$ cat src/rtl/pipeline_hazard_fwd_if.sv
// rtl/pipeline_hazard_fwd_if.sv - issue-stage bundle between read-register stage and hazard controller
//
// Carries the instruction tag presented at issue, its three source operand
// requests (packed {Rd,Rn,Rm}, Rm in the low slice) and the controller's
// resolved operands and stall/accept handshake.
//   master : read-register stage (drives tag and source requests)
//   slave  : pipeline_hazard_fwd (drives opnd_data, stall, issue_accept)
interface pipeline_hazard_fwd_if #(
    parameter int DATA_W = 16,
    parameter int REG_W  = 3
);
    logic                  issue_valid;
    logic                  issue_write;
    logic [REG_W-1:0]      issue_writenum;
    logic                  issue_load;
    logic [3*REG_W-1:0]    src_num;
    logic [2:0]            src_used;
    logic [3*DATA_W-1:0]   src_regdata;
    logic [3*DATA_W-1:0]   opnd_data;
    logic                  stall;
    logic                  issue_accept;

    modport master (
        output issue_valid, issue_write, issue_writenum, issue_load,
        output src_num, src_used, src_regdata,
        input  opnd_data, stall, issue_accept
    );

    modport slave (
        input  issue_valid, issue_write, issue_writenum, issue_load,
        input  src_num, src_used, src_regdata,
        output opnd_data, stall, issue_accept
    );
endinterface

$ cat src/rtl/pipeline_hazard_fwd.sv
// rtl/pipeline_hazard_fwd.sv - in-order pipeline hazard detection and operand forwarding
//
// Tracks the destination tag of every instruction through DEPTH stages after
// issue (entry 1 = execute output, entry DEPTH = writeback), forwards the
// youngest matching stage result to each used source, and stalls issue while
// a matching load has not yet reached LOAD_STAGE.
// Ports:
//   clk, rst        : clock, synchronous active-high reset
//   iss             : issue bundle (tag, sources, resolved operands, stall/accept)
//   stage_data      : per-entry result, entry k at [(k-1)*DATA_W +: DATA_W]
//   flush           : branch redirect, drops issue and kills entries 1..FLUSH_DEPTH
//   wb_write/wb_num : tag of the entry in writeback
//   inflight_write  : per-entry valid & write, bit k-1 = entry k
//   stall_count     : saturating count of stall cycles not overridden by flush
module pipeline_hazard_fwd #(
    parameter int DATA_W      = 16,
    parameter int REG_W       = 3,
    parameter int DEPTH       = 3,
    parameter int LOAD_STAGE  = 3,
    parameter int FLUSH_DEPTH = 1,
    parameter int CNT_W       = 16
) (
    input  logic                     clk,
    input  logic                     rst,
    pipeline_hazard_fwd_if.slave     iss,
    input  logic [DEPTH*DATA_W-1:0]  stage_data,
    input  logic                     flush,
    output logic                     wb_write,
    output logic [REG_W-1:0]         wb_num,
    output logic [DEPTH-1:0]         inflight_write,
    output logic [CNT_W-1:0]         stall_count
);

    // Tag pipeline, index k-1 holds entry k.
    logic [DEPTH-1:0]            valid_q, valid_d;
    logic [DEPTH-1:0]            write_q, write_d;
    logic [DEPTH-1:0]            load_q,  load_d;
    logic [DEPTH-1:0][REG_W-1:0] num_q,   num_d;
    logic [CNT_W-1:0]            stall_cnt_q, stall_cnt_d;

    logic [2:0]                  hazard;
    logic [3*DATA_W-1:0]         opnd_w;
    logic                        stall_w;
    logic                        accept_w;

    // Operand resolve. Entries are scanned oldest to youngest so the last
    // match written, i.e. the youngest producer, wins.
    always_comb begin
        opnd_w = iss.src_regdata;
        hazard = '0;
        for (int s = 0; s < 3; s++) begin
            if (iss.src_used[s]) begin
                for (int k = DEPTH - 1; k >= 0; k--) begin
                    if (valid_q[k] && write_q[k] &&
                        (num_q[k] == iss.src_num[s*REG_W +: REG_W])) begin
                        if (load_q[k] && (k + 1 < LOAD_STAGE)) begin
                            // Load data not available yet; operand is a don't-care.
                            hazard[s]                    = 1'b1;
                            opnd_w[s*DATA_W +: DATA_W]   = iss.src_regdata[s*DATA_W +: DATA_W];
                        end else begin
                            hazard[s]                    = 1'b0;
                            opnd_w[s*DATA_W +: DATA_W]   = stage_data[k*DATA_W +: DATA_W];
                        end
                    end
                end
            end
        end
    end

    assign stall_w  = iss.issue_valid & (|hazard);
    assign accept_w = iss.issue_valid & ~stall_w & ~flush;

    // Next tag state: unconditional shift, bubbles carry all-zero fields.
    always_comb begin
        valid_d = '0;
        write_d = '0;
        load_d  = '0;
        num_d   = '0;
        if (accept_w) begin
            valid_d[0] = 1'b1;
            write_d[0] = iss.issue_write;
            load_d[0]  = iss.issue_load;
            num_d[0]   = iss.issue_writenum;
        end
        // Destination index k (entry k+1) receives entry k; flush kills the
        // youngest FLUSH_DEPTH entries as they move.
        for (int k = 1; k < DEPTH; k++) begin
            if (!(flush && (k <= FLUSH_DEPTH))) begin
                valid_d[k] = valid_q[k-1];
                write_d[k] = write_q[k-1];
                load_d[k]  = load_q[k-1];
                num_d[k]   = num_q[k-1];
            end
        end
    end

    // A stall overridden by flush is not counted.
    always_comb begin
        stall_cnt_d = stall_cnt_q;
        if (stall_w && !flush && (stall_cnt_q != {CNT_W{1'b1}})) begin
            stall_cnt_d = stall_cnt_q + CNT_W'(1);
        end
    end

    always_ff @(posedge clk) begin
        if (rst) begin
            valid_q     <= '0;
            write_q     <= '0;
            load_q      <= '0;
            num_q       <= '0;
            stall_cnt_q <= '0;
        end else begin
            valid_q     <= valid_d;
            write_q     <= write_d;
            load_q      <= load_d;
            num_q       <= num_d;
            stall_cnt_q <= stall_cnt_d;
        end
    end

    assign iss.opnd_data    = opnd_w;
    assign iss.stall        = stall_w;
    assign iss.issue_accept = accept_w;
    assign wb_write         = valid_q[DEPTH-1] & write_q[DEPTH-1];
    assign wb_num           = num_q[DEPTH-1];
    assign inflight_write   = valid_q & write_q;
    assign stall_count      = stall_cnt_q;

endmodule

$ cat src/flat_wrapper.sv
// flat-port wrapper written by rule: the top's interface ports become plain ports
module pipeline_hazard_fwd_flat 
#(
    parameter int DATA_W      = 16,
    parameter int REG_W       = 3,
    parameter int DEPTH       = 3,
    parameter int LOAD_STAGE  = 3,
    parameter int FLUSH_DEPTH = 1,
    parameter int CNT_W       = 16
)
  (clk, rst, stage_data, flush, wb_write, wb_num, inflight_write, stall_count, iss_issue_valid, iss_issue_write, iss_issue_writenum, iss_issue_load, iss_src_num, iss_src_used, iss_src_regdata, iss_opnd_data, iss_stall, iss_issue_accept);
  pipeline_hazard_fwd_if #(.DATA_W(DATA_W), .REG_W(REG_W)) iss_i ();
  input  logic clk;
  input  logic rst;
  input  logic [DEPTH*DATA_W-1:0] stage_data;
  input  logic flush;
  output logic wb_write;
  output logic [REG_W-1:0] wb_num;
  output logic [DEPTH-1:0] inflight_write;
  output logic [CNT_W-1:0] stall_count;
  input wire logic [$bits(iss_i.issue_valid)-1:0] iss_issue_valid;
  input wire logic [$bits(iss_i.issue_write)-1:0] iss_issue_write;
  input wire logic [$bits(iss_i.issue_writenum)-1:0] iss_issue_writenum;
  input wire logic [$bits(iss_i.issue_load)-1:0] iss_issue_load;
  input wire logic [$bits(iss_i.src_num)-1:0] iss_src_num;
  input wire logic [$bits(iss_i.src_used)-1:0] iss_src_used;
  input wire logic [$bits(iss_i.src_regdata)-1:0] iss_src_regdata;
  output wire logic [$bits(iss_i.opnd_data)-1:0] iss_opnd_data;
  output wire logic [$bits(iss_i.stall)-1:0] iss_stall;
  output wire logic [$bits(iss_i.issue_accept)-1:0] iss_issue_accept;
  assign iss_i.issue_valid = iss_issue_valid;
  assign iss_i.issue_write = iss_issue_write;
  assign iss_i.issue_writenum = iss_issue_writenum;
  assign iss_i.issue_load = iss_issue_load;
  assign iss_i.src_num = iss_src_num;
  assign iss_i.src_used = iss_src_used;
  assign iss_i.src_regdata = iss_src_regdata;
  assign iss_opnd_data = iss_i.opnd_data;
  assign iss_stall = iss_i.stall;
  assign iss_issue_accept = iss_i.issue_accept;
  pipeline_hazard_fwd #(.DATA_W(DATA_W), .REG_W(REG_W), .DEPTH(DEPTH), .LOAD_STAGE(LOAD_STAGE), .FLUSH_DEPTH(FLUSH_DEPTH), .CNT_W(CNT_W)) u_core (.clk(clk), .rst(rst), .iss(iss_i), .stage_data(stage_data), .flush(flush), .wb_write(wb_write), .wb_num(wb_num), .inflight_write(inflight_write), .stall_count(stall_count));
endmodule
$ cat config.mk
export PLATFORM = ihp-sg13g2
export DESIGN_NAME = pipeline_hazard_fwd_flat
export DESIGN_NICKNAME = d
export VERILOG_FILES = /design/src/rtl/pipeline_hazard_fwd_if.sv /design/src/rtl/pipeline_hazard_fwd.sv /design/src/flat_wrapper.sv
export SDC_FILE = /design/constraint.sdc
export NUM_CORES = 1
export LEC_CHECK = 0
export ABC_AREA = 0
export BUFFER_PORTS_ARGS = -buffer_cell sg13g2_buf_2
export CORE_MARGIN = 20
export CORE_UTILIZATION = 35
export CTS_CLUSTER_DIAMETER = 80
export DETAILED_ROUTE_END_ITERATION = 8
export PLACE_DENSITY = 0.63
export RECOVER_POWER = 25
export SLEW_MARGIN = 20
export SYNTH_ARGS = -nofsm -noshare
export SYNTH_HDL_FRONTEND = slang
export SYNTH_SLANG_ARGS = --single-unit
export TNS_END_PERCENT = 30
$ cat constraint.sdc
create_clock -name clk -period 1.62 [get_ports clk]
set_clock_uncertainty 0.1 [all_clocks]
set_input_delay 0.324 -clock clk [delete_from_list [all_inputs] [get_ports clk]]
set_output_delay 0.324 -clock clk [all_outputs]
set_load 0.005 [all_outputs]
=== Word-level counts from Yosys, hierarchy flattened ===
Index checks and enable logic that the tools add are counted.

* Logic and storage cells: 78
* Flip-flop bits (word level): 33

* Multiplexer cells: 30
* Reduce and logical (&&, ||, !) cells: 18
* Equality and inequality tests: 10
* Bitwise operators: 8
* Add/sub/neg operators: 1

{| class="wikitable"
|+ Operators by type and width
! kind !! number
|-
| two-way mux 16 bit || 18
|-
| == test 3 bit || 9
|-
| adder 16 x 1 -> 16 bit, second input constant || 1
|-
| inequality test 16 bit, second input constant || 1
|-
| logical AND 1 bit || 14
|-
| two-way mux 1 bit || 12
|-
| AND 1 bit || 4
|-
| OR reduction 2 bit || 2
|-
| AND 3 bit || 1
|-
| inverter 1 bit || 3
|-
| OR reduction 3 bit || 1
|-
| logical NOT 1 bit || 1
|}

=== Longest topological paths before layout ===
Gate-level depths: netlist (run 1).

* Depth after elaboration: 12
* Gate-level depth with buffers: 10
* Mapped depth without buffers: 6

=== Worst setup path after synthesis (run 1) ===
No wires, ideal clock.

* Path kind: input to output
* Start: in iss_src_num[1]
* End: out iss_opnd_data[10]
* Buffers on the path: 3
* Setup slack: -0.005 ns
* Data required time: 1.196 ns
* Cell stages on the path: 9
* Data arrival time: 1.201 ns
* Cells stage by stage: xor2_1 -> nor3_1 -> and2_1 -> buf_2 -> or2_1 -> buf_4 -> buf_2 -> o21ai_1 -> nand2_1

* Longest elaborated chain between the ends: 6
* Elaborated cells between the ends (all ways): 10

{| class="wikitable"
|+ RTL lines
! element !! RTL line !! source
|-
| from (decl) || flat_wrapper.sv:25 || <nowiki>input wire logic [$bits(iss_i.src_num)-1:0] iss_src_num;</nowiki>
|-
| == test 3 bit || pipeline_hazard_fwd.sv:55 || <nowiki>(num_q[k] == iss.src_num[s*REG_W +: REG_W])) begin</nowiki>
|-
| logical AND 1 bit || pipeline_hazard_fwd.sv:54 || <nowiki>if (valid_q[k] && write_q[k] &&</nowiki>
|-
| two-way mux 16 bit (2 in series) || pipeline_hazard_fwd.sv:54 ||
|-
| two-way mux 16 bit (*) || pipeline_hazard_fwd.sv:54 ||
|-
| two-way mux 16 bit (*) || pipeline_hazard_fwd.sv:52 || <nowiki>if (iss.src_used[s]) begin</nowiki>
|-
| to (decl) || flat_wrapper.sv:28 || <nowiki>output wire logic [$bits(iss_i.opnd_data)-1:0] iss_opnd_data;</nowiki>
|}

Every way passes the cells marked *; elsewhere a longest branch is shown, timed or not.

=== Worst setup path in the final report (run 1) ===
* Start: reg u_core.num_q, in the netlist u_core.num_d[8]
* End: out iss_opnd_data[8]

* Longest elaborated chain between the ends: 5

{| class="wikitable"
|+ RTL lines
! element !! RTL line !! source
|-
| from (decl) || pipeline_hazard_fwd.sv:38 || <nowiki>logic [DEPTH-1:0][REG_W-1:0] num_q, num_d;</nowiki>
|-
| from (signal assigned) || pipeline_hazard_fwd.sv:116 || <nowiki>num_q <= num_d;</nowiki>
|-
| == test 3 bit || pipeline_hazard_fwd.sv:55 ||
|-
| logical AND 1 bit || pipeline_hazard_fwd.sv:54 ||
|-
| two-way mux 16 bit (2 in series) || pipeline_hazard_fwd.sv:54 ||
|-
| two-way mux 16 bit || pipeline_hazard_fwd.sv:52 ||
|}

Every way passes these cells.

==> run metrics, run 1 <==
outcome complete, but fails checks; failing checks negative setup slack; I/O pin cnt 190; final std cells w/o fill about 800; Die W around 170 µm; Die Y roughly 170 µm; endpoints failing setup 51; RSZ-0062 raised after global routing true; area fraction of the dominant cell type after synthesis 25.9%; total number of vias between 4,000 and 5,000; YS warnings 1; Max Freq roughly 530 MHz; LEAKAGE 535 nW; Power Density 211 nW/µm²; cts bufs inserted 9; n_taps 0; clock input transition at the sequential cells of the worst setup and hold paths 0.04 ns; largest net degree at the start of global routing 9; residual DRC count 0; Tightest Pin Transition 0.394 ns; crit path DAT 1.47 ns; PortBufs 189; Clock Path Buffers 2; H-Tree Depth 3; routability congestion estimate from global placement just under 0.7; Reg2Reg Depth 9; Final nets 907; Area Growth Syn to Fin 51.6%; maximum vdd drop 2610 µV; CP max FO 8; root buffer cell buf_4; Synth Instances 489; cts hold-fix bufs 0; Metal2 Wirelength between 10,000 and 15,000 µm; Final period util 117%; total die area around 30,000 µm²; Yosys top cell by area dfrbpq_1; Overall Power 2.00 mW; Finished Core Util a little under three fifths; share of cells above drive strength 1 38.4%; first-iteration detailed-routing DRC count 235; synthesized area per cell approximately 13 µm²; Final Hold Fails 0; post-synthesis register bit count 33; Core ar. approximately 17,000 µm²; slew margin rel. 84.3%; fin crit period 1.89 ns; DPL Wire Length ~19,000 µm; setup ws final -0.271 ns; routed wl Metal4 912 µm; Metal3 wire length 10,700 µm; Worst-Skew Late Latency 0.23 ns; most frequent cells in the layout 218 x buf_2, 53 x o21ai_1, 53 x nand2_1, 52 x buf_1; first-pass GRT wire length approximately 34,000 µm; Post-Place Cells 763; post-synthesis cell area 6250 µm²; gr usage total 9.80%; max-fanout violation count 0; total clock sinks 33; worst path required time 1.20 ns; WL final 23,100 µm; ranking of synthesized cells by area dfrbpq_1 26%, a221oi_1 11%, a22oi_1 8.7%; CTS tree built; wire per inst about 29 µm; vias in the first global route 4,810; Initial Util 36.5%; Netlist cell types 30; Seq/Total Area, Yosys about a quarter; crit end category output pin; grt ovf 0; router iterations before antenna repair 4; final slew viol count 0; Hold Path Depth 2; leading cell type in the layout, fill and taps excluded buf_2; crit path launch type register; num rows 34; initial antenna violation count 0; # Max-Cap Violations 0; Hold Path Class in -> reg; Inserted Diodes 0; antenna-violating nets left 0; crit path kind reg -> out; DR vias/cell 5.93
## path summary, 6_finish.rpt
kind | endpoint | startpoint | slack, ns
worst min-delay path | u_core.num_q[2] | iss_issue_writenum[2] | 0.15
worst min register to register | u_core.write_q[1] | u_core.write_q[0] | 0.17
worst max-delay path | iss_opnd_data[8] | u_core.num_d[8] | -0.27
worst max register to register | u_core.stall_count[4] | u_core.num_d[7] | -0.03
## timing repair
item | 4_1_cts | 5_1_grt
pin swaps | 64 | 45
resized for setup | 44 | 13
endpoints found under the setup margin | 57 | 68
setup buffers | 12 | 4
## report_power, final
group	internal (mW)	total, mW	switching, mW
sequential	1.11	1.11	0.00413
clock	0.216	0.435	0.218
combinational	0.219	0.454	0.235
total	1.54	2.00	0.456
## critical path, stage by stage, from the launching register on
cell and delay, ns:
dfrbpq_2 0.21, buf_1 0.08, xor2_1 0.11, nor3_2 0.13, a21oi_2 0.11, buf_8 0.11
buf_16 0.08, a221oi_1 0.19, o21ai_1 0.09, nand2_1 0.05, buf_2 0.08
## through the flow
step | setup WS, ns | hold WS (ns) | instance area, µm² | setup TNS, ns
after CTS | -0.240 | 0.125 | 9380 | -9.82
final | -0.271 | 0.146 | 9480 | -10.65
after detailed placement | -0.278 | 0.161 | 8860 | -12.53
after global routing | -0.366 | 0.116 | 9480 | -16.68
after global placement | -0.227 | 0.159 | 8860 | -10.79
after floorplan | 0.0112 | 0.153 | 6490 | 0
## synthesized netlist by cell type
cell / number
xnor2_1: 18
dfrbpq_1: 33
inv_1: 43
nand2_1: 54
nor2b_1: 17
a21oi_1: 5
buf_4: 4
nor3_1: 5
nand2b_1: 1
nand4_1: 13
and4_1: 5
xor2_1: 9
o21ai_1: 53
a21oi_2: 3
buf_2: 11
nor4_1: 8
or3_1: 3
a221oi_1: 48
a22oi_1: 50
buf_1: 29
and2_1: 20
tiehi: 1
nand3_1: 8
and3_1: 1
nor2_1: 20
buf_8: 3
or2_1: 3
nor3_2: 7
mux2_1: 12
nor4_2: 2
## kinds of logic after synthesis
kind of cell | Yosys count | synth area share (%)
simple gates | 167 | 24.6
compound gates | 159 | 28.9
buf+inv | 90 | 10.8
flops | 33 | 25.9
xor+xnor | 27 | 6.27
mux | 12 | 3.48
other cells | 1 | 0.116
## flip-flops by register name (all words and copies together), names as in the netlist
register / flops
u_core.wb_num: 3
u_core.stall_count: 16
u_core.load_q: 2
u_core.num_d: 3
u_core.valid_q: 3
u_core.write_q: 3
u_core.num_q: 3
## per-layer routing
layer   share of wire (%)  global-route usage, %  vias to the layer above
Metal1                  -                      -                     2386
Metal2                 50                   23.5                     2189
Metal5                  0                      0                        -
Metal3                 46                   16.3                      141
Metal4                3.9                  0.224                        0
## cell type report
| type | count | area, µm² |
|---|---|---|
| fillers | 1032 | 7670 |
| clock buffers | 9 | 131 |
| tie cells | 33 | 240 |
| clock inverters | 7 | 38.1 |
| multi-input cells | 365 | 4070 |
| repair buffers | 305 | 3130 |
| inverters | 43 | 234 |
| flip-flops and latches | 33 | 1630 |
Power figures use the tool's default switching activity.
==> run 2: changes to the inputs <==
CORE_UTILIZATION = 32   (was 35)
GPL_ROUTABILITY_DRIVEN = 1   (was unset)
PLACE_DENSITY = 0.58   (was 0.63)
==> run 2 against run 1 <==
  * The run still ends with negative setup slack unresolved
  * Routed wire length fell by 0.84%
  * Sequential share of layout area fell by 0.20 points
  * Via count is 0.93% lower
  * Critical path type is now in -> out
  * Largest cell class unchanged
==> run metrics, run 2 (synthesis results as in run 1) <==
Final Hold Fails 0 (unchanged); Finished Core Util 50.7% (was 55.3%); Die Y 180 µm (was 174 µm); Largest register FFs 16 (unchanged); fin crit period 1.80 ns (was 1.89 ns); Metal3 wire length 10,600 µm (was 10,700 µm); setup ws final -0.184 ns (was -0.271 ns); first-iteration detailed-routing DRC count 359 (was 235); crit path kind in -> out (was reg -> out); gr usage total 9.32% (was 9.80%); Reg2Reg Depth 9 (unchanged); Hold Path Class reg -> reg (was in -> reg); post-route setup TNS -7.12 ns (was -10.65 ns); crit end category output pin (unchanged); first-pass GRT wire length 33,500 µm (was 33,700 µm); crit-path cells buf_2, xnor2_1, nand4_1, buf_8, buf_1, nand2_1, buf_4, a221oi_1, o21ai_1, nand2_1, buf_2 (was buf_1, xor2_1, nor3_2, a21oi_2, buf_8, buf_16, a221oi_1, o21ai_1, nand2_1, buf_2); WL final 22,900 µm (was 23,100 µm); root buffer cell buf_8 (was buf_4); endpoints failing setup 51 (unchanged); residual DRC count 0 (unchanged); CP max FO 8 (unchanged); Max Freq 554 MHz (was 529 MHz); Die W 180 µm (was 174 µm); outcome complete, but fails checks (unchanged); clock input transition at the sequential cells of the worst setup and hold paths 0.03 ns (was 0.04 ns); Comb pwr share 20.4% (was 22.7%); # Max-Cap Violations 0 (unchanged); routed wl Metal4 925 µm (was 912 µm); Tightest Pin Transition 0.364 ns (was 0.394 ns); Power Density 233 nW/µm² (was 211 nW/µm²); crit path launch type input pin (was register); I/O pin cnt 190 (unchanged); Final nets 905 (was 907); total die area 32,300 µm² (was 30,200 µm²); H-Tree Depth 3 (unchanged); worst r2r dst u_core.stall_count[6] (was u_core.stall_count[4]); hold slack final 0.168 ns (was 0.146 ns); Metal2 Wirelength 11,300 µm (was 11,500 µm); Clock power frac 29.6% (was 21.7%); most frequent cells in the layout 207 x buf_2, 56 x buf_1, 53 x o21ai_1, 53 x nand2_1 (was 218 x buf_2, 53 x o21ai_1, 53 x nand2_1, 52 x buf_1); grt ovf 0 (unchanged); Internal 1.76 mW (was 1.54 mW); Final period util 111% (was 117%); router iterations before antenna repair 5 (was 4); NetSw 0.478 mW (was 0.456 mW); Critical R2R Launch u_core.num_d[7] (unchanged); cts hold-fix bufs 0 (unchanged); Flop pwr share 50.0% (was 55.6%); DPL Wire Length 19,600 µm (was 19,000 µm); Worst-Skew Late Latency 0.17 ns (was 0.23 ns); worst path required time 1.20 ns (about the same); max-fanout violation count 0 (unchanged); slew margin rel. 85.5% (was 84.3%); cts bufs inserted 9 (unchanged); worst reg2reg setup slack 0.01 ns (was -0.03 ns); share of cells above drive strength 1 36.8% (was 38.4%); RSZ-0062 raised after global routing true (unchanged); crit path DAT 1.38 ns (was 1.47 ns); routability congestion estimate from global placement 0.538 (was 0.687); leading cell type in the layout, fill and taps excluded buf_2 (unchanged); Overall Power 2.24 mW (was 2.00 mW); CTS tree built (unchanged); failing checks negative setup slack (unchanged); critical path's slowest cell nand4_1 (was dfrbpq_2); antenna-violating nets left 0 (unchanged); wire per inst 28.9 µm (was 29.0 µm); sw frac 21.4% (was 22.8%); Area Growth Syn to Fin 53.4% (was 51.6%); Clock Path Buffers 2 (unchanged); Inserted Diodes 0 (unchanged); Worst Hold End u_core.write_q[1] (was u_core.num_q[2]); total number of vias 4,672 (was 4,716); vias in the first global route 4,803 (was 4,810); total clock sinks 33 (unchanged); final slew viol count 0 (unchanged); n_taps 0 (unchanged); worst stage delay on the critical path 0.17 ns (was 0.21 ns); Hold Path Depth 1 (was 2); Hold Startpoint u_core.write_q[0] (was iss_issue_writenum[2]); LEAKAGE 644 nW (was 535 nW); Initial Util 33.0% (was 36.5%); PortBufs 189 (unchanged); DR vias/cell 5.89 (was 5.93); Core ar. 18,900 µm² (was 17,100 µm²); maximum vdd drop 4340 µV (was 2610 µV); largest net degree at the start of global routing 9 (unchanged); initial antenna violation count 0 (unchanged); num rows 36 (was 34)
-- run 2: cell count changes in the layout (fill, tap and decap cells not counted), sizes merged --
cell,previous run,this run
buf,314,312
-- run 2: metal layers --
| layer | track usage (%) | up-vias | share of wire (%) |
|---|---|---|---|
| Metal1 | - | 2388 | - |
| Metal3 | 15.3 | 169 | 46 |
| Metal5 | 0 | - | 0.022 |
| Metal4 | 0.212 | 2 | 4.0 |
| Metal2 | 22.6 | 2113 | 50 |
-- run 2: through the flow --
stage | area [µm²] | cells | setup WS, ns
4_1_cts | 9500 | 792 | -0.182
3_3_place_gp | 8940 | 768 | -0.200
3_5_place_dp | 8940 | 768 | -0.264
6_report | 9590 | 793 | -0.184
2_1_floorplan | 6490 | 521 | 0.0112
5_1_grt | 9590 | 793 | -0.290
-- run 2: cell type report --
| class | count | area [µm²] |
|---|---|---|
| sequential | 33 | 1630 |
| inverter | 43 | 234 |
| fill | 1171 | 9350 |
| timing repair buffer | 303 | 3200 |
| multi-input combinational | 365 | 4040 |
| tie | 33 | 240 |
| clock buffer | 9 | 212 |
| clock inverter | 7 | 38.1 |
-- run 2: worst max path at each step --
stage,end,start,cells past startpoint
2_1_floorplan,iss_opnd_data[21],iss_src_num[3],9
3_3_place_gp,iss_opnd_data[30],iss_src_num[3],10
3_5_place_dp,iss_opnd_data[33],iss_src_num[8],9
4_1_cts,iss_opnd_data[46],u_core.num_q[0],9
5_1_grt,iss_opnd_data[38],u_core.num_q[2],9
6_report,iss_opnd_data[38],iss_src_num[8],11
-- run 2: repair_timing --
action / in CTS / in global routing
hold endpoints to repair: 0 / 0
pin swaps: 69 / 31
gates resized for setup: 37 / 10
setup buffers: 8 / 1
endpoints found under the setup margin: 54 / 62
-- run 2: worst max-delay path: cells and delay by family --
family                 cells  cell delay, ns
XOR/XNOR                   1            0.10
AO/OA/AOI/OAI              2            0.11
buffers and inverters      5            0.52
AND/OR/NAND/NOR            3            0.34
-- run 2: power groups by stage --
stage / clock, mW / sequential, mW / combinational (mW)
floorplan: 0 / 1.12 / 0.166
global placement: 0 / 1.12 / 0.423
detailed placement: 0 / 1.13 / 0.431
CTS: 0.677 / 1.12 / 0.445
global route: 0.706 / 1.12 / 0.497
finish: 0.662 / 1.12 / 0.457
